==> src/rtl/cache_mem_arbiter_pkg.sv <==
// Shared types and constants for the cache/memory arbiter: FSM state
// encoding, bus-owner encoding, access size codes and the latched
// request record that is presented to memory.
package cache_mem_arbiter_pkg;

    typedef enum logic [1:0] {
        ST_IDLE = 2'd0,
        ST_ADDR = 2'd1,
        ST_DATA = 2'd2
    } state_t;

    typedef enum logic [1:0] {
        OWN_NONE   = 2'd0,
        OWN_ICACHE = 2'd1,
        OWN_DCACHE = 2'd2
    } owner_t;

    localparam logic [1:0] SIZE_BYTE = 2'd0;
    localparam logic [1:0] SIZE_HALF = 2'd1;
    localparam logic [1:0] SIZE_WORD = 2'd2;

    // Bit positions of the one-hot grant produced by the round-robin picker.
    localparam int GNT_ICACHE = 0;
    localparam int GNT_DCACHE = 1;

    // Fields held stable towards memory for the whole address phase.
    typedef struct packed {
        logic        wr;
        logic [1:0]  size;
        logic [3:0]  wstrb;
        logic [31:0] addr;
        logic [31:0] dout;
    } mem_req_t;

    // The Icache only ever issues full-word line reads, so everything but
    // the address is fixed.
    function automatic mem_req_t make_icache_req(input logic [31:0] addr);
        mem_req_t r;
        r       = '0;
        r.wr    = 1'b0;
        r.size  = SIZE_WORD;
        r.wstrb = 4'b0000;
        r.addr  = addr;
        r.dout  = 32'h0000_0000;
        return r;
    endfunction

    function automatic mem_req_t make_dcache_req(input logic        wr,
                                                 input logic [1:0]  size,
                                                 input logic [3:0]  wstrb,
                                                 input logic [31:0] addr,
                                                 input logic [31:0] dout);
        mem_req_t r;
        r.wr    = wr;
        r.size  = size;
        r.wstrb = wstrb;
        r.addr  = addr;
        r.dout  = dout;
        return r;
    endfunction

endpackage

==> src/rtl/cache_mem_arbiter_if.sv <==
// Bundle of every handshake and bus signal between the two caches, the
// arbiter and the memory. The slave view belongs to the arbiter, the
// master view to whatever surrounds it (caches plus memory).
interface cache_mem_arbiter_if #(
    parameter int offset_width = 2
);
    localparam int LINE_W = 32 << offset_width;

    // Icache side
    logic              icache_mem_req;
    logic [31:0]       icache_mem_addr;
    logic              mem_icache_addrOK;
    logic              mem_icache_dataOK;
    logic [LINE_W-1:0] mem_icache_din;

    // Dcache side
    logic              dcache_mem_req;
    logic              dcache_mem_wr;
    logic [1:0]        dcache_mem_size;
    logic [3:0]        dcache_mem_wstrb;
    logic [31:0]       dcache_mem_addr;
    logic [31:0]       dcache_mem_dout;
    logic              mem_dcache_addrOK;
    logic              mem_dcache_dataOK;
    logic [LINE_W-1:0] mem_dcache_din;

    // Memory side
    logic              arb_mem_req;
    logic              arb_mem_wr;
    logic [1:0]        arb_mem_size;
    logic [3:0]        arb_mem_wstrb;
    logic [31:0]       arb_mem_addr;
    logic [31:0]       arb_mem_dout;
    logic              mem_arb_addrOK;
    logic              mem_arb_dataOK;
    logic [LINE_W-1:0] mem_arb_din;

    modport slave (
        input  icache_mem_req, icache_mem_addr,
        output mem_icache_addrOK, mem_icache_dataOK, mem_icache_din,
        input  dcache_mem_req, dcache_mem_wr, dcache_mem_size,
        input  dcache_mem_wstrb, dcache_mem_addr, dcache_mem_dout,
        output mem_dcache_addrOK, mem_dcache_dataOK, mem_dcache_din,
        output arb_mem_req, arb_mem_wr, arb_mem_size,
        output arb_mem_wstrb, arb_mem_addr, arb_mem_dout,
        input  mem_arb_addrOK, mem_arb_dataOK, mem_arb_din
    );

    modport master (
        output icache_mem_req, icache_mem_addr,
        input  mem_icache_addrOK, mem_icache_dataOK, mem_icache_din,
        output dcache_mem_req, dcache_mem_wr, dcache_mem_size,
        output dcache_mem_wstrb, dcache_mem_addr, dcache_mem_dout,
        input  mem_dcache_addrOK, mem_dcache_dataOK, mem_dcache_din,
        input  arb_mem_req, arb_mem_wr, arb_mem_size,
        input  arb_mem_wstrb, arb_mem_addr, arb_mem_dout,
        output mem_arb_addrOK, mem_arb_dataOK, mem_arb_din
    );

endinterface

==> src/rtl/cache_mem_arbiter_rr_arbiter2.sv <==
// Two-way round-robin picker. Purely combinational: when both requesters
// are active the one that was not served last wins; a lone requester
// always wins regardless of history.
module rr_arbiter2
    import cache_mem_arbiter_pkg::*;
(
    input  logic       req_icache,
    input  logic       req_dcache,
    input  logic       last_dcache,   // 1 = Dcache was granted most recently
    output logic [1:0] grant          // one-hot, see GNT_ICACHE / GNT_DCACHE
);

    // Pick at most one winner from the current requests and history.
    always_comb begin
        grant = 2'b00;
        if (req_icache && req_dcache) begin
            if (last_dcache) begin
                grant[GNT_ICACHE] = 1'b1;
            end else begin
                grant[GNT_DCACHE] = 1'b1;
            end
        end else if (req_dcache) begin
            grant[GNT_DCACHE] = 1'b1;
        end else if (req_icache) begin
            grant[GNT_ICACHE] = 1'b1;
        end else begin
            grant = 2'b00;
        end
    end

endmodule

==> src/rtl/cache_mem_arbiter.sv <==
// Shares one memory port between an Icache (line reads) and a Dcache (line
// reads and word writes). One transaction at a time: grant in IDLE, hold
// the request towards memory in ADDR, wait for the data handshake in DATA.
module cache_mem_arbiter
    import cache_mem_arbiter_pkg::*;
#(
    parameter int offset_width = 2
) (
    input  logic              clk,
    input  logic              rst,
    cache_mem_arbiter_if.slave bus
);

    localparam int LINE_W = 32 << offset_width;

    state_t      state_r;
    owner_t      owner_r;
    logic        last_dcache_r;
    logic        arb_req_r;
    mem_req_t    req_r;

    logic [1:0]        grant_s;
    logic              can_grant_s;
    logic              data_done_s;
    logic [LINE_W-1:0] line_s;

    rr_arbiter2 u_rr (
        .req_icache  (bus.icache_mem_req),
        .req_dcache  (bus.dcache_mem_req),
        .last_dcache (last_dcache_r),
        .grant       (grant_s)
    );

    // Grants and completions are suppressed while reset is held so that
    // every handshake output reads 0 during reset.
    assign can_grant_s = (state_r == ST_IDLE) && !rst;
    assign data_done_s = (state_r == ST_DATA) && bus.mem_arb_dataOK && !rst;

    // Accept pulses coincide with the IDLE cycle in which the grant is made.
    assign bus.mem_icache_addrOK = can_grant_s && grant_s[GNT_ICACHE];
    assign bus.mem_dcache_addrOK = can_grant_s && grant_s[GNT_DCACHE];

    // Completion is forwarded in the same cycle memory reports it.
    assign bus.mem_icache_dataOK = data_done_s && (owner_r == OWN_ICACHE);
    assign bus.mem_dcache_dataOK = data_done_s && (owner_r == OWN_DCACHE);

    // Returned line goes to both caches unconditionally; dataOK qualifies it.
    assign line_s             = bus.mem_arb_din;
    assign bus.mem_icache_din = line_s;
    assign bus.mem_dcache_din = line_s;

    // Memory request fields come straight from registers.
    assign bus.arb_mem_req   = arb_req_r;
    assign bus.arb_mem_wr    = req_r.wr;
    assign bus.arb_mem_size  = req_r.size;
    assign bus.arb_mem_wstrb = req_r.wstrb;
    assign bus.arb_mem_addr  = req_r.addr;
    assign bus.arb_mem_dout  = req_r.dout;

    // Transaction FSM: grant and latch in IDLE, address phase, data phase.
    always_ff @(posedge clk) begin
        if (rst) begin
            state_r       <= ST_IDLE;
            owner_r       <= OWN_NONE;
            last_dcache_r <= 1'b0;
            arb_req_r     <= 1'b0;
            req_r         <= '0;
        end else begin
            case (state_r)
                ST_IDLE: begin
                    if (grant_s[GNT_DCACHE]) begin
                        req_r         <= make_dcache_req(bus.dcache_mem_wr,
                                                         bus.dcache_mem_size,
                                                         bus.dcache_mem_wstrb,
                                                         bus.dcache_mem_addr,
                                                         bus.dcache_mem_dout);
                        owner_r       <= OWN_DCACHE;
                        last_dcache_r <= 1'b1;
                        arb_req_r     <= 1'b1;
                        state_r       <= ST_ADDR;
                    end else if (grant_s[GNT_ICACHE]) begin
                        req_r         <= make_icache_req(bus.icache_mem_addr);
                        owner_r       <= OWN_ICACHE;
                        last_dcache_r <= 1'b0;
                        arb_req_r     <= 1'b1;
                        state_r       <= ST_ADDR;
                    end else begin
                        arb_req_r     <= 1'b0;
                        state_r       <= ST_IDLE;
                    end
                end
                ST_ADDR: begin
                    // A dataOK arriving together with addrOK is not a
                    // completion; the real one follows in DATA.
                    if (bus.mem_arb_addrOK) begin
                        arb_req_r <= 1'b0;
                        state_r   <= ST_DATA;
                    end else begin
                        arb_req_r <= 1'b1;
                        state_r   <= ST_ADDR;
                    end
                end
                ST_DATA: begin
                    if (bus.mem_arb_dataOK) begin
                        owner_r <= OWN_NONE;
                        state_r <= ST_IDLE;
                    end else begin
                        state_r <= ST_DATA;
                    end
                end
                default: begin
                    owner_r   <= OWN_NONE;
                    arb_req_r <= 1'b0;
                    state_r   <= ST_IDLE;
                end
            endcase
        end
    end

endmodule
==> src/flat_wrapper.sv <==
// flat-port wrapper written by rule: the top's interface ports become plain ports
module cache_mem_arbiter_flat import cache_mem_arbiter_pkg::*;
#(
    parameter int offset_width = 2
)
  (clk, rst, bus_icache_mem_req, bus_icache_mem_addr, bus_mem_icache_addrOK, bus_mem_icache_dataOK, bus_mem_icache_din, bus_dcache_mem_req, bus_dcache_mem_wr, bus_dcache_mem_size, bus_dcache_mem_wstrb, bus_dcache_mem_addr, bus_dcache_mem_dout, bus_mem_dcache_addrOK, bus_mem_dcache_dataOK, bus_mem_dcache_din, bus_arb_mem_req, bus_arb_mem_wr, bus_arb_mem_size, bus_arb_mem_wstrb, bus_arb_mem_addr, bus_arb_mem_dout, bus_mem_arb_addrOK, bus_mem_arb_dataOK, bus_mem_arb_din);
  cache_mem_arbiter_if #(.offset_width(offset_width)) bus_i ();
  input  logic clk;
  input  logic rst;
  input wire logic [$bits(bus_i.icache_mem_req)-1:0] bus_icache_mem_req;
  input wire logic [$bits(bus_i.icache_mem_addr)-1:0] bus_icache_mem_addr;
  output wire logic [$bits(bus_i.mem_icache_addrOK)-1:0] bus_mem_icache_addrOK;
  output wire logic [$bits(bus_i.mem_icache_dataOK)-1:0] bus_mem_icache_dataOK;
  output wire logic [$bits(bus_i.mem_icache_din)-1:0] bus_mem_icache_din;
  input wire logic [$bits(bus_i.dcache_mem_req)-1:0] bus_dcache_mem_req;
  input wire logic [$bits(bus_i.dcache_mem_wr)-1:0] bus_dcache_mem_wr;
  input wire logic [$bits(bus_i.dcache_mem_size)-1:0] bus_dcache_mem_size;
  input wire logic [$bits(bus_i.dcache_mem_wstrb)-1:0] bus_dcache_mem_wstrb;
  input wire logic [$bits(bus_i.dcache_mem_addr)-1:0] bus_dcache_mem_addr;
  input wire logic [$bits(bus_i.dcache_mem_dout)-1:0] bus_dcache_mem_dout;
  output wire logic [$bits(bus_i.mem_dcache_addrOK)-1:0] bus_mem_dcache_addrOK;
  output wire logic [$bits(bus_i.mem_dcache_dataOK)-1:0] bus_mem_dcache_dataOK;
  output wire logic [$bits(bus_i.mem_dcache_din)-1:0] bus_mem_dcache_din;
  output wire logic [$bits(bus_i.arb_mem_req)-1:0] bus_arb_mem_req;
  output wire logic [$bits(bus_i.arb_mem_wr)-1:0] bus_arb_mem_wr;
  output wire logic [$bits(bus_i.arb_mem_size)-1:0] bus_arb_mem_size;
  output wire logic [$bits(bus_i.arb_mem_wstrb)-1:0] bus_arb_mem_wstrb;
  output wire logic [$bits(bus_i.arb_mem_addr)-1:0] bus_arb_mem_addr;
  output wire logic [$bits(bus_i.arb_mem_dout)-1:0] bus_arb_mem_dout;
  input wire logic [$bits(bus_i.mem_arb_addrOK)-1:0] bus_mem_arb_addrOK;
  input wire logic [$bits(bus_i.mem_arb_dataOK)-1:0] bus_mem_arb_dataOK;
  input wire logic [$bits(bus_i.mem_arb_din)-1:0] bus_mem_arb_din;
  assign bus_i.icache_mem_req = bus_icache_mem_req;
  assign bus_i.icache_mem_addr = bus_icache_mem_addr;
  assign bus_mem_icache_addrOK = bus_i.mem_icache_addrOK;
  assign bus_mem_icache_dataOK = bus_i.mem_icache_dataOK;
  assign bus_mem_icache_din = bus_i.mem_icache_din;
  assign bus_i.dcache_mem_req = bus_dcache_mem_req;
  assign bus_i.dcache_mem_wr = bus_dcache_mem_wr;
  assign bus_i.dcache_mem_size = bus_dcache_mem_size;
  assign bus_i.dcache_mem_wstrb = bus_dcache_mem_wstrb;
  assign bus_i.dcache_mem_addr = bus_dcache_mem_addr;
  assign bus_i.dcache_mem_dout = bus_dcache_mem_dout;
  assign bus_mem_dcache_addrOK = bus_i.mem_dcache_addrOK;
  assign bus_mem_dcache_dataOK = bus_i.mem_dcache_dataOK;
  assign bus_mem_dcache_din = bus_i.mem_dcache_din;
  assign bus_arb_mem_req = bus_i.arb_mem_req;
  assign bus_arb_mem_wr = bus_i.arb_mem_wr;
  assign bus_arb_mem_size = bus_i.arb_mem_size;
  assign bus_arb_mem_wstrb = bus_i.arb_mem_wstrb;
  assign bus_arb_mem_addr = bus_i.arb_mem_addr;
  assign bus_arb_mem_dout = bus_i.arb_mem_dout;
  assign bus_i.mem_arb_addrOK = bus_mem_arb_addrOK;
  assign bus_i.mem_arb_dataOK = bus_mem_arb_dataOK;
  assign bus_i.mem_arb_din = bus_mem_arb_din;
  cache_mem_arbiter #(.offset_width(offset_width)) u_core (.clk(clk), .rst(rst), .bus(bus_i));
endmodule
==> config.mk <==
export PLATFORM = ihp-sg13g2
export DESIGN_NAME = cache_mem_arbiter_flat
export DESIGN_NICKNAME = d
export VERILOG_FILES = /design/src/rtl/cache_mem_arbiter_pkg.sv /design/src/rtl/cache_mem_arbiter_if.sv /design/src/rtl/cache_mem_arbiter_rr_arbiter2.sv /design/src/rtl/cache_mem_arbiter.sv /design/src/flat_wrapper.sv
export SDC_FILE = /design/constraint.sdc
export NUM_CORES = 1
export LEC_CHECK = 0
export BUFFER_PORTS_ARGS = -buffer_cell sg13g2_buf_2
export CELL_PAD_IN_SITES_DETAIL_PLACEMENT = 0
export CELL_PAD_IN_SITES_GLOBAL_PLACEMENT = 1
export CORE_ASPECT_RATIO = 0.5
export CORE_UTILIZATION = 24
export DETAILED_ROUTE_END_ITERATION = 8
export GPL_ROUTABILITY_DRIVEN = 0
export PLACE_DENSITY_LB_ADDON = 0.1
export REMOVE_ABC_BUFFERS = 1
export SLEW_MARGIN = 20
export SYNTH_ARGS = -nofsm -noshare
export SYNTH_HDL_FRONTEND = slang
export SYNTH_SLANG_ARGS = --single-unit
export TNS_END_PERCENT = 100
==> constraint.sdc <==
create_clock -name clk -period 1.05 [get_ports clk]
set_input_delay 0.0525 -clock clk [delete_from_list [all_inputs] [get_ports clk]]
set_output_delay 0.0525 -clock clk [all_outputs]
set_load 0.02 [all_outputs]
==> flow_summary_export.csv, run 1 <==
group,metric,value,unit
timing,setup_viol,13,
clock_tree,path_clk_slew,0.03,ns
power_and_ir_drop,p_total,9.08,mW
yosys,yosysUniqueCellTypes,22,
timing,fin_skew,0.00290,ns
yosys,synthCells,640,
routing,drt-initial-drc-count,419,
routing,first_pass_iters,5,
critical_path,timing.rr.start,"u_core.state_r[1]",
floorplanning,tapCellCount,0,
final_layout,stdcell_count,797,
routing,wl_metal2,21800,microns
routing,drtAntennaViolNets,0,
final_layout,antennaDiodeCount,0,
routing,vias,4679,
global_routing,grt-ovfl-total,0,
global_routing,grt_max_degree,17,
routing,viasPerCell,5.87,
placed_design,hpwl,55100,microns
clock_tree,root_buffer,"buf_8",
clock_tree,cts_buffers,17,
yosys,synth_flop_cell,"dfrbpq_1",
routing,drt-total-wl,62000,microns
worst_hold_path,hold_class,"primary input to primary output",
clock_tree,cts_tree,"built",
critical_path,critPathRequiredTime,1.00,ns
yosys,avgSynthCellArea,12.9,sq um
clock_tree,worstSkewPairLatency,0.30,ns
final_layout,drive_gt1_share,30.6,%
floorplanning,initial_utilization,24.5,%
routing,route.metal4.wl,4910,microns
run_status,status,"finished with violations",
critical_path,crit_path_end_kind,"primary output",
timing,hold_viol,0,
timing,max_slew_margin,92.5,%
global_routing,first_global_vias,4666,
worst_hold_path,min_path_cells,0,
yosys,synth.most_common_cell,"buf_1",
yosys,synth_commonest_cells,"buf_1, dfrbpq_1, inv_1, nand2_1, o21ai_1",
yosys,ys_ff_latch,77,
yosys,ys_warn_count,1,
yosys,yosysTopAreaCell,"dfrbpq_1",
timing,hold_ws,0.105,ns
timing,maxClockFrequency,0.916,GHz
power_and_ir_drop,leakage,1450,nW
floorplanning,dieHeight,166,microns
run,cap_violations,0,
timing,rsz0062_at_grt,"true",
global_routing,antenna_found_initial,0,
timing,period_share,104,%
floorplanning,die_w,297,microns
floorplanning,rows,34,
floorplanning,io_pins,569,
routing,wl_per_cell,77.8,microns
timing,fin_crit,1.09,ns
routing,metal3_length,26800,microns
floorplanning,coreArea,33600,sq um
timing,worst_pin_slew,0.188,ns
yosys,synth_top_area_share,45.8,%
critical_path,r2r_cells,7,
power_and_ir_drop,ir_drop,28.6,mV
critical_path,arrival,1.04,ns
power_and_ir_drop,power.density,789,nW/um^2
clock_tree,cts_sinks,77,
timing,setup_ws,-0.0417,ns
critical_path,critPathLaunchType,"register",
critical_path,critPathKind,"register to primary output",
routing,drc,0,
timing,fanout_violations,1,
clock_tree,cts_buffer_depth,2,
placed_design,port_buffers,184,
critical_path,r2r_end,"u_core.bus.arb_mem_addr[13]",
global_routing,grtUsageTotal,16.0,%
critical_path,worst-path-max-fanout,4,
global_routing,grt_pass1_wl,74200,microns
run_status,violations,"max-fanout violations, negative setup slack",
worst_hold_path,min_from,"bus_mem_arb_din[108]",
final_layout,fin_nets,1033,
yosys,yosysSeqAreaShare,45.8,%
yosys,ys_top_cells_by_area,"dfrbpq_1, buf_1, nand2_1",
timing,drv_slew,0,
critical_path,worst-r2r-setup-slack,-0.04,ns
floorplanning,die_area,49300,sq um
worst_hold_path,min_to,"bus_mem_dcache_din[108]",
yosys,mappedNetlistArea,8240,sq um
final_layout,area_delta_synth_final,39.7,%
clock_tree,htree_num_levels,4,
placed_design,dp_cells,661,
==> cell type report <==
cell class                      count  area, sq um
Tie cell                           77          559
Fill cell                        2286        22100
Sequential cell                    77         3780
Timing Repair Buffer              344         4030
Clock buffer                       17          749
Multi-Input combinational cell    204         1960
Clock inverter                      3         16.3
Inverter                           75          421
==> what timing repair did <==
action | CTS | global route
setup buffers | 10 | 1
pin swaps | 2 | 4
hold buffers | 106 | 0
cloned | 0 | 0
hold endpoints to repair | 72 | 0
setup endpoints to repair | 13 | 72
resized for setup | 19 | 13
==> through the flow <==
| stage | setup WS (ns) | cell area, sq um | util, % | setup TNS (ns) |
|---|---|---|---|---|
| 3_3_place_gp | 0.0191 | 8760 | 26.0 | 0 |
| 6_report | -0.0417 | 11500 | 34.2 | -0.268 |
| 3_5_place_dp | 0.00149 | 8760 | 26.0 | 0 |
| 2_1_floorplan | -1.11 | 6660 | - | -55.20 |
| 4_1_cts | -0.0974 | 11400 | 34.0 | -0.252 |
| 5_1_grt | -0.140 | 11500 | 34.2 | -4.36 |
==> cells in the final DEF, fill, tap and decap left out <==
cell type,count
buf_2,202
dlygate4sd3_1,106
inv_1,77
tiehi,77
dfrbpq_1,75
nand2_1,72
o21ai_1,41
a21oi_1,34
a221oi_1,33
buf_1,22
buf_16,18
buf_4,7
buf_8,6
nor2_1,5
nand3b_1,3
a21o_1,3
nand2_2,2
nor3_2,2
nand2b_1,2
dfrbpq_2,2
and2_2,1
inv_8,1
nor2b_2,1
nor4_2,1
or2_1,1
a21oi_2,1
a22oi_1,1
nor3_1,1
==> worst max-delay path by stage <==
stage                    startpoint                          end  slack [ns]  depth (start not counted)
2_1_floorplan  u_core.last_dcache_r         u_core.last_dcache_r       -1.11                          5
4_1_cts           u_core.state_r[1]        bus_mem_dcache_dataOK        -0.1                          5
3_5_place_dp   u_core.last_dcache_r  u_core.bus.arb_mem_addr[24]       0.001                          6
6_report          u_core.state_r[1]        bus_mem_dcache_dataOK       -0.04                          5
3_3_place_gp   u_core.last_dcache_r  u_core.bus.arb_mem_addr[24]        0.02                          6
5_1_grt           u_core.state_r[1]        bus_mem_icache_dataOK       -0.14                          5
==> per-layer routing <==
metal / vias up / global-route usage (%) / part of all wire (%)
Metal1: 2072 / - / -
Metal2: 2222 / 26.3 / 35
Metal3: 281 / 24.8 / 43
Metal4: 104 / 4.55 / 7.9
Metal5: - / 8.15 / 14
==> cell families after synthesis <==
kind of cell	after synthesis	share of synthesized area, %
flops	77	45.8
simple gates	91	8.48
other cells	1	0.0881
compound gates	113	14.8
buf+inv	358	30.9
==> state kept, by name (all words and copies together) (netlist names) <==
register / count
u_core.bus.arb_mem_addr: 32
u_core.bus.arb_mem_dout: 32
u_core.bus.arb_mem_req: 1
u_core.bus.arb_mem_size: 2
u_core.bus.arb_mem_wr: 1
u_core.bus.arb_mem_wstrb: 4
u_core.last_dcache_r: 1
u_core.owner_r: 2
u_core.state_r: 2
==> worst max-delay path: stages, from the launching register on <==
cell and delay [ns]:
dfrbpq_2 0.20, buf_2 0.08, nor2b_2 0.10, nand3b_1 0.15
nor3_2 0.10, buf_2 0.12
==> power breakdown <==
part	switching, mW	internal (mW)
Combinational	0.663	0.676
Clock	1.07	2.29
Sequential	0.0873	4.30
Total	1.82	7.26
Power figures use the tool's default switching activity.
==> inputs of run 2 (changes only) <==
Settings changed: CORE_UTILIZATION 24 to 26, SKIP_CTS_REPAIR_TIMING from default to 1.
Clock period 1.05 ns to 1.3 ns, I/O delays scaled along.
==> run 2 against run 1 <==
Against the previous run: the flow finishes with violations (max-fanout violations); critical path depth stayed put; combinational power is 26% lower; worst setup slack better by 0.21 ns; sequential share of layout area is 1.4 points higher; non-clock buffer count is 23 lower; highest routed layer unchanged.
==> flow_summary_export.csv, run 2 (synthesized netlist as in run 1, its figures left out) <==
group,metric,value,unit
critical_path,worstPathCellList,"nor2_1 -> nand2_1 -> buf_1 -> buf_1 -> a221oi_1",
routing,drc,0,
global_routing,grt_max_degree,17,
critical_path,timing.rr.start,"u_core.state_r[0]",
clock_tree,cts_buffer_depth,2,
routing,viasPerCell,5.90,
worst_hold_path,min_to,"u_core.bus.arb_mem_addr[2]",
final_layout,antennaDiodeCount,0,
floorplanning,coreArea,30400,sq um
clock_tree,path_clk_slew,0.03,ns
run_status,violations,"max-fanout violations",
placed_design,port_buffers,184,
floorplanning,rows,32,
timing,drv_slew,0,
critical_path,critPathLaunchType,"register",
global_routing,grt_pass1_wl,68600,microns
global_routing,grtUsageTotal,16.2,%
clock_tree,root_buffer,"buf_8",
worst_hold_path,hold_class,"primary input to register",
routing,wl_per_cell,77.0,microns
routing,vias,4566,
placed_design,place_area,8720,sq um
floorplanning,tapCellCount,0,
critical_path,worst-path-max-fanout,8,
floorplanning,initial_utilization,27.1,%
critical_path,r2r_end,"u_core.bus.arb_mem_addr[22]",
critical_path,crit_path_end_kind,"register",
critical_path,crit_family,"buffers and inverters",
timing,hold_viol,0,
critical_path,critPathBufInv,2,
floorplanning,die_w,287,microns
final_layout,mostFrequentLayoutCells,"buf_2, dlygate4sd3_1, inv_1",
critical_path,critPathMaxStageDelay,0.24,ns
timing,maxClockFrequency,0.880,GHz
critical_path,worst-r2r-setup-slack,0.16,ns
clock_tree,worstSkewPairLatency,0.30,ns
final_layout,post-route-util,36.3,%
final_layout,area_delta_synth_final,33.9,%
power_and_ir_drop,p_total,7.24,mW
timing,fanout_violations,1,
clock_tree,cts_tree,"built",
worst_hold_path,min_from,"bus_dcache_mem_addr[2]",
power_and_ir_drop,power.density,656,nW/um^2
floorplanning,io_pins,569,
routing,drt-initial-drc-count,314,
timing,worst_pin_slew,0.254,ns
critical_path,critPathRequiredTime,1.45,ns
timing,fin_crit,1.14,ns
final_layout,drive_gt1_share,27.6,%
final_layout,final_common_cell,"buf_2",
run_status,status,"finished with violations",
routing,drt-total-wl,59600,microns
timing,setup_viol,0,
global_routing,antenna_found_initial,0,
floorplanning,dieHeight,161,microns
critical_path,arrival,1.29,ns
final_layout,final_area,11000,sq um
timing,max_slew_margin,89.9,%
final_layout,fin_nets,1010,
critical_path,path_common_cell,"buf_1",
clock_tree,cts_buffers,17,
timing,period_share,87.4,%
placed_design,hpwl,53600,microns
global_routing,first_global_vias,4209,
timing,fin_skew,0.00426,ns
clock_tree,cts_sinks,77,
critical_path,r2r_cells,5,
power_and_ir_drop,leakage,1280,nW
worst_hold_path,min_path_cells,3,
routing,first_pass_iters,5,
timing,rsz0062_at_grt,"false",
routing,drtAntennaViolNets,0,
floorplanning,die_area,46100,sq um
run,cap_violations,0,
final_layout,fill_cells,2041,
critical_path,slowest_stage,"dfrbpq_1",
critical_path,cp-startpoint,"u_core.state_r[0]",
critical_path,critPathKind,"register to register",
clock_tree,htree_num_levels,4,
power_and_ir_drop,ir_drop,7.50,mV
global_routing,grt-ovfl-total,0,
run 2: cell types whose count changed in the layout (fill, tap and decap cells not counted), sizes merged:
cell / previous run / this run
dlygate4sd3: 106 / 95
buf: 255 / 243
run 2: area by class of cell:
| cell class | count | area [sq um] | area share [%] |
|---|---|---|---|
| clock inverter | 3 | 16.3 | 0.148 |
| clock buffer | 17 | 749 | 6.79 |
| sequential | 77 | 3770 | 34.2 |
| timing repair buffer | 321 | 3610 | 32.7 |
| multi-input combinational | 204 | 1920 | 17.4 |
| inverter | 75 | 408 | 3.70 |
| tie | 77 | 559 | 5.06 |
run 2: how the worst max path moves through the flow:
stage / end / slack, ns / depth (start not counted)
2_1_floorplan: u_core.last_dcache_r / -0.86 / 5
3_3_place_gp: u_core.bus.arb_mem_addr[6] / 0.21 / 7
3_5_place_dp: u_core.bus.arb_mem_addr[22] / 0.18 / 5
4_1_cts: bus_mem_dcache_dataOK / 0.08 / 4
5_1_grt: bus_mem_dcache_dataOK / 0.05 / 4
6_report: u_core.bus.arb_mem_addr[22] / 0.16 / 5
run 2: tightest hold or removal path, cell delays in order:
cell	delay, ns
buf_2	0.06
a21oi_1	0.07
a221oi_1	0.07
run 2: power breakdown:
part | internal, mW | switching [mW]
logic | 0.486 | 0.509
clock network | 1.85 | 0.849
registers | 3.47 | 0.0733
run 2: layer usage:
| layer | vias to the layer above | global-route usage [%] | wire length [microns] | share of wire [%] |
|---|---|---|---|---|
| Metal5 | - | 6.64 | 6660 | 11 |
| Metal4 | 111 | 5.34 | 5170 | 8.7 |
| Metal3 | 294 | 26.1 | 26600 | 45 |
| Metal2 | 2134 | 26.4 | 21100 | 35 |
| Metal1 | 2027 | - | - | - |
run 2: per-stage QoR:
step	TNS, ns	setup slack [ns]	cells	hold slack, ns
2_1_floorplan	-36.71	-0.859	433	0.118
3_3_place_gp	0	0.212	659	0.130
3_5_place_dp	0	0.182	659	0.130
4_1_cts	0	0.0755	679	-0.0912
6_report	0	0.163	774	0.00137
5_1_grt	0	0.0507	774	0.00159
==> inputs of run 3 (changes only) <==
Settings changed: CORE_UTILIZATION 26 to 27, GPL_TIMING_DRIVEN from default to 0, SYNTH_HIERARCHICAL from default to 1, TNS_END_PERCENT 100 to default.
==> run 3 against run 2 <==
Against the previous run: the run still ends with max-fanout violations unresolved; global-route usage about the same; cell count decreased by 6.6%; critical path depth increased by 5; register-to-register slack got worse by 0.08 ns; sequential share of layout area increased by 1.6 points; clock-buffer cell count unchanged; critical endpoint is now bus_mem_dcache_addrOK.
==> flow_summary_export.csv, run 3 <==
group,metric,value,unit
run_status,status,"finished with violations",
run_status,violations,"max-fanout violations",
critical_path,critPathLaunchType,"register",
timing,period_share,99.0,%
timing,rsz0062_at_grt,"true",
critical_path,crit_family,"buffers and inverters",
critical_path,slowest_stage,"dfrbpq_2",
placed_design,hpwl,52800,microns
critical_path,r2r_cells,10,
routing,drc,0,
global_routing,grt_pass1_wl,68200,microns
routing,wl_per_cell,81.4,microns
clock_tree,root_buffer,"buf_8",
yosys,ys_ff_latch,77,
timing,fin_skew,0.00486,ns
critical_path,critPathKind,"register to primary output",
yosys,mappedNetlistArea,8490,sq um
routing,viasPerCell,6.08,
global_routing,antenna_found_initial,0,
final_layout,area_delta_synth_final,24.2,%
critical_path,critPathMaxStageDelay,0.19,ns
critical_path,worst-r2r-setup-slack,0.08,ns
routing,first_pass_iters,5,
critical_path,path_common_cell,"buf_8",
yosys,ys_top_cells_by_area,"dfrbpq_1, buf_1, mux2_1",
routing,drtAntennaViolNets,0,
power_and_ir_drop,p_total,7.41,mW
clock_tree,cts_tree,"built",
final_layout,post-route-util,34.8,%
critical_path,crit_path_end_kind,"primary output",
placed_design,port_buffers,184,
timing,maxClockFrequency,0.777,GHz
yosys,yosysUniqueCellTypes,25,
power_and_ir_drop,leakage,1300,nW
yosys,yosysSeqAreaShare,44.5,%
final_layout,seqCellArea,3770,sq um
critical_path,critPathRequiredTime,1.24,ns
clock_tree,cts_buffers,17,
yosys,synth_commonest_cells,"buf_1, dfrbpq_1, nor2_1, inv_1, nor3_1",
final_layout,antennaDiodeCount,0,
final_layout,mostFrequentLayoutCells,"buf_2, nor2_1, tiehi",
floorplanning,initial_utilization,28.1,%
timing,hold_ws,0.0234,ns
routing,vias,4395,
timing,drv_slew,0,
floorplanning,rows,32,
yosys,ys_warn_count,5,
timing,hold_viol,0,
critical_path,worstPathCellList,"a21oi_2 -> buf_8 -> buf_16 -> and2_2 -> buf_8 -> nand2b_2 -> buf_8 -> buf_16 -> inv_8 -> buf_8",
yosys,yosysTopAreaCell,"dfrbpq_1",
floorplanning,coreArea,30200,sq um
final_layout,multi_input_area,2310,sq um
yosys,synth_flop_cell,"dfrbpq_1",
floorplanning,die_w,286,microns
timing,worst_pin_slew,0.219,ns
yosys,synth_top_area_share,44.5,%
clock_tree,htree_num_levels,4,
clock_tree,path_clk_slew,0.03,ns
yosys,synthCells,634,
clock_tree,worstSkewPairLatency,0.30,ns
floorplanning,io_pins,569,
worst_hold_path,min_path_cells,4,
yosys,synth.most_common_cell,"buf_1",
critical_path,timing.rr.start,"u_core/last_dcache_r",
timing,max_slew_margin,91.3,%
yosys,avgSynthCellArea,13.4,sq um
worst_hold_path,min_from,"bus_mem_arb_dataOK",
final_layout,fin_nets,959,
global_routing,grtUsageTotal,16.2,%
critical_path,critPathBufInv,7,
timing,setup_viol,0,
final_layout,final_common_cell,"buf_2",
clock_tree,cts_sinks,77,
global_routing,grt_max_degree,17,
routing,drt-total-wl,58900,microns
worst_hold_path,hold_class,"primary input to register",
worst_hold_path,min_to,"u_core/state_r[1]",
critical_path,worst-path-max-fanout,8,
floorplanning,dieHeight,160,microns
final_layout,fill_cells,2024,
power_and_ir_drop,power.density,703,nW/um^2
power_and_ir_drop,ir_drop,13.2,mV
timing,fanout_violations,1,
floorplanning,die_area,45800,sq um
routing,drt-initial-drc-count,333,
final_layout,drive_gt1_share,32.2,%
clock_tree,cts_buffer_depth,2,
run,cap_violations,0,
critical_path,r2r_end,"u_core/bus.arb_mem_dout[18]",
critical_path,arrival,1.22,ns
critical_path,cp.depth,10,
global_routing,first_global_vias,4059,
timing,fin_crit,1.29,ns
global_routing,grt-ovfl-total,0,
floorplanning,tapCellCount,0,
run 3: changes by cell type in the layout (fill, tap and decap cells not counted), sizes merged, moves of 9 or more:
cell,before,now
o21ai,41,29
nand2,74,34
a21oi,35,7
mux2,0,32
dlygate4sd3,95,40
inv,78,39
nor3,3,35
a221oi,33,2
buf,243,252
nor2,5,78
run 3: layer usage:
layer   vias to the layer above  share of wire, %  routed length (microns)  global-route usage [%]
Metal5                        -                11                     6630                    6.49
Metal4                      181               7.9                     4650                    4.86
Metal3                      259                45                    26600                    26.6
Metal2                     2058                36                    21000                    26.4
Metal1                     1897                 -                        -                       -
run 3: area by class of cell:
| cell class | count | area share [%] |
|---|---|---|
| sequential | 77 | 35.8 |
| timing repair buffer | 275 | 27.8 |
| multi-input combinational | 238 | 21.9 |
| clock buffer | 17 | 7.11 |
| tie | 77 | 5.30 |
| inverter | 36 | 1.98 |
| clock inverter | 3 | 0.155 |
run 3: cells by family (layout without fill, tap and decap cells):
family	count (synthesis)	in the layout	share of synthesized area (%)
compound gates	47	47	5.41
buf+inv	318	331	28.4
flops	77	77	44.5
mux	32	32	6.84
other cells	1	77	0.0855
simple gates	159	159	14.8
run 3: worst max path at each step:
stage | startpoint | endpoint | slack, ns
floorplan | u_core/last_dcache_r | u_core/bus.arb_mem_dout[10] | -0.90
global placement | u_core/last_dcache_r | u_core/bus.arb_mem_dout[23] | -1.87
detailed placement | u_core/last_dcache_r | u_core/bus.arb_mem_wr | -0.69
CTS | u_core/last_dcache_r | bus_mem_dcache_addrOK | -0.98
global route | u_core/last_dcache_r | bus_mem_dcache_addrOK | -0.06
finish | u_core/last_dcache_r | bus_mem_dcache_addrOK | 0.01
run 3: stage by stage:
stage                     cells  setup WS, ns  instance area, sq um  TNS [ns]
after floorplan             428        -0.898                  6820    -67.78
after global placement      612         -1.87                  8490   -138.29
after detailed placement    650        -0.690                  8770    -40.07
after CTS                   670        -0.982                  9530    -41.06
after global routing        723       -0.0622                 10500   -0.0646
final                       723        0.0136                 10500         0
run 3: power by group:
part           internal (mW)  total, mW  switching, mW
combinational          0.539       1.14          0.597
sequential              3.51       3.58         0.0760
clock                   1.85       2.69          0.843
total                   5.89       7.41           1.52
run 3: worst reg2reg max path: stages, from the launching register on:
cell and delay (ns):
dfrbpq_2 0.19, a21oi_2 0.09, buf_8 0.09, buf_16 0.06
and2_2 0.10, buf_8 0.07, nand2b_2 0.06, buf_8 0.09
buf_1 0.09, buf_2 0.13, o21ai_1 0.10
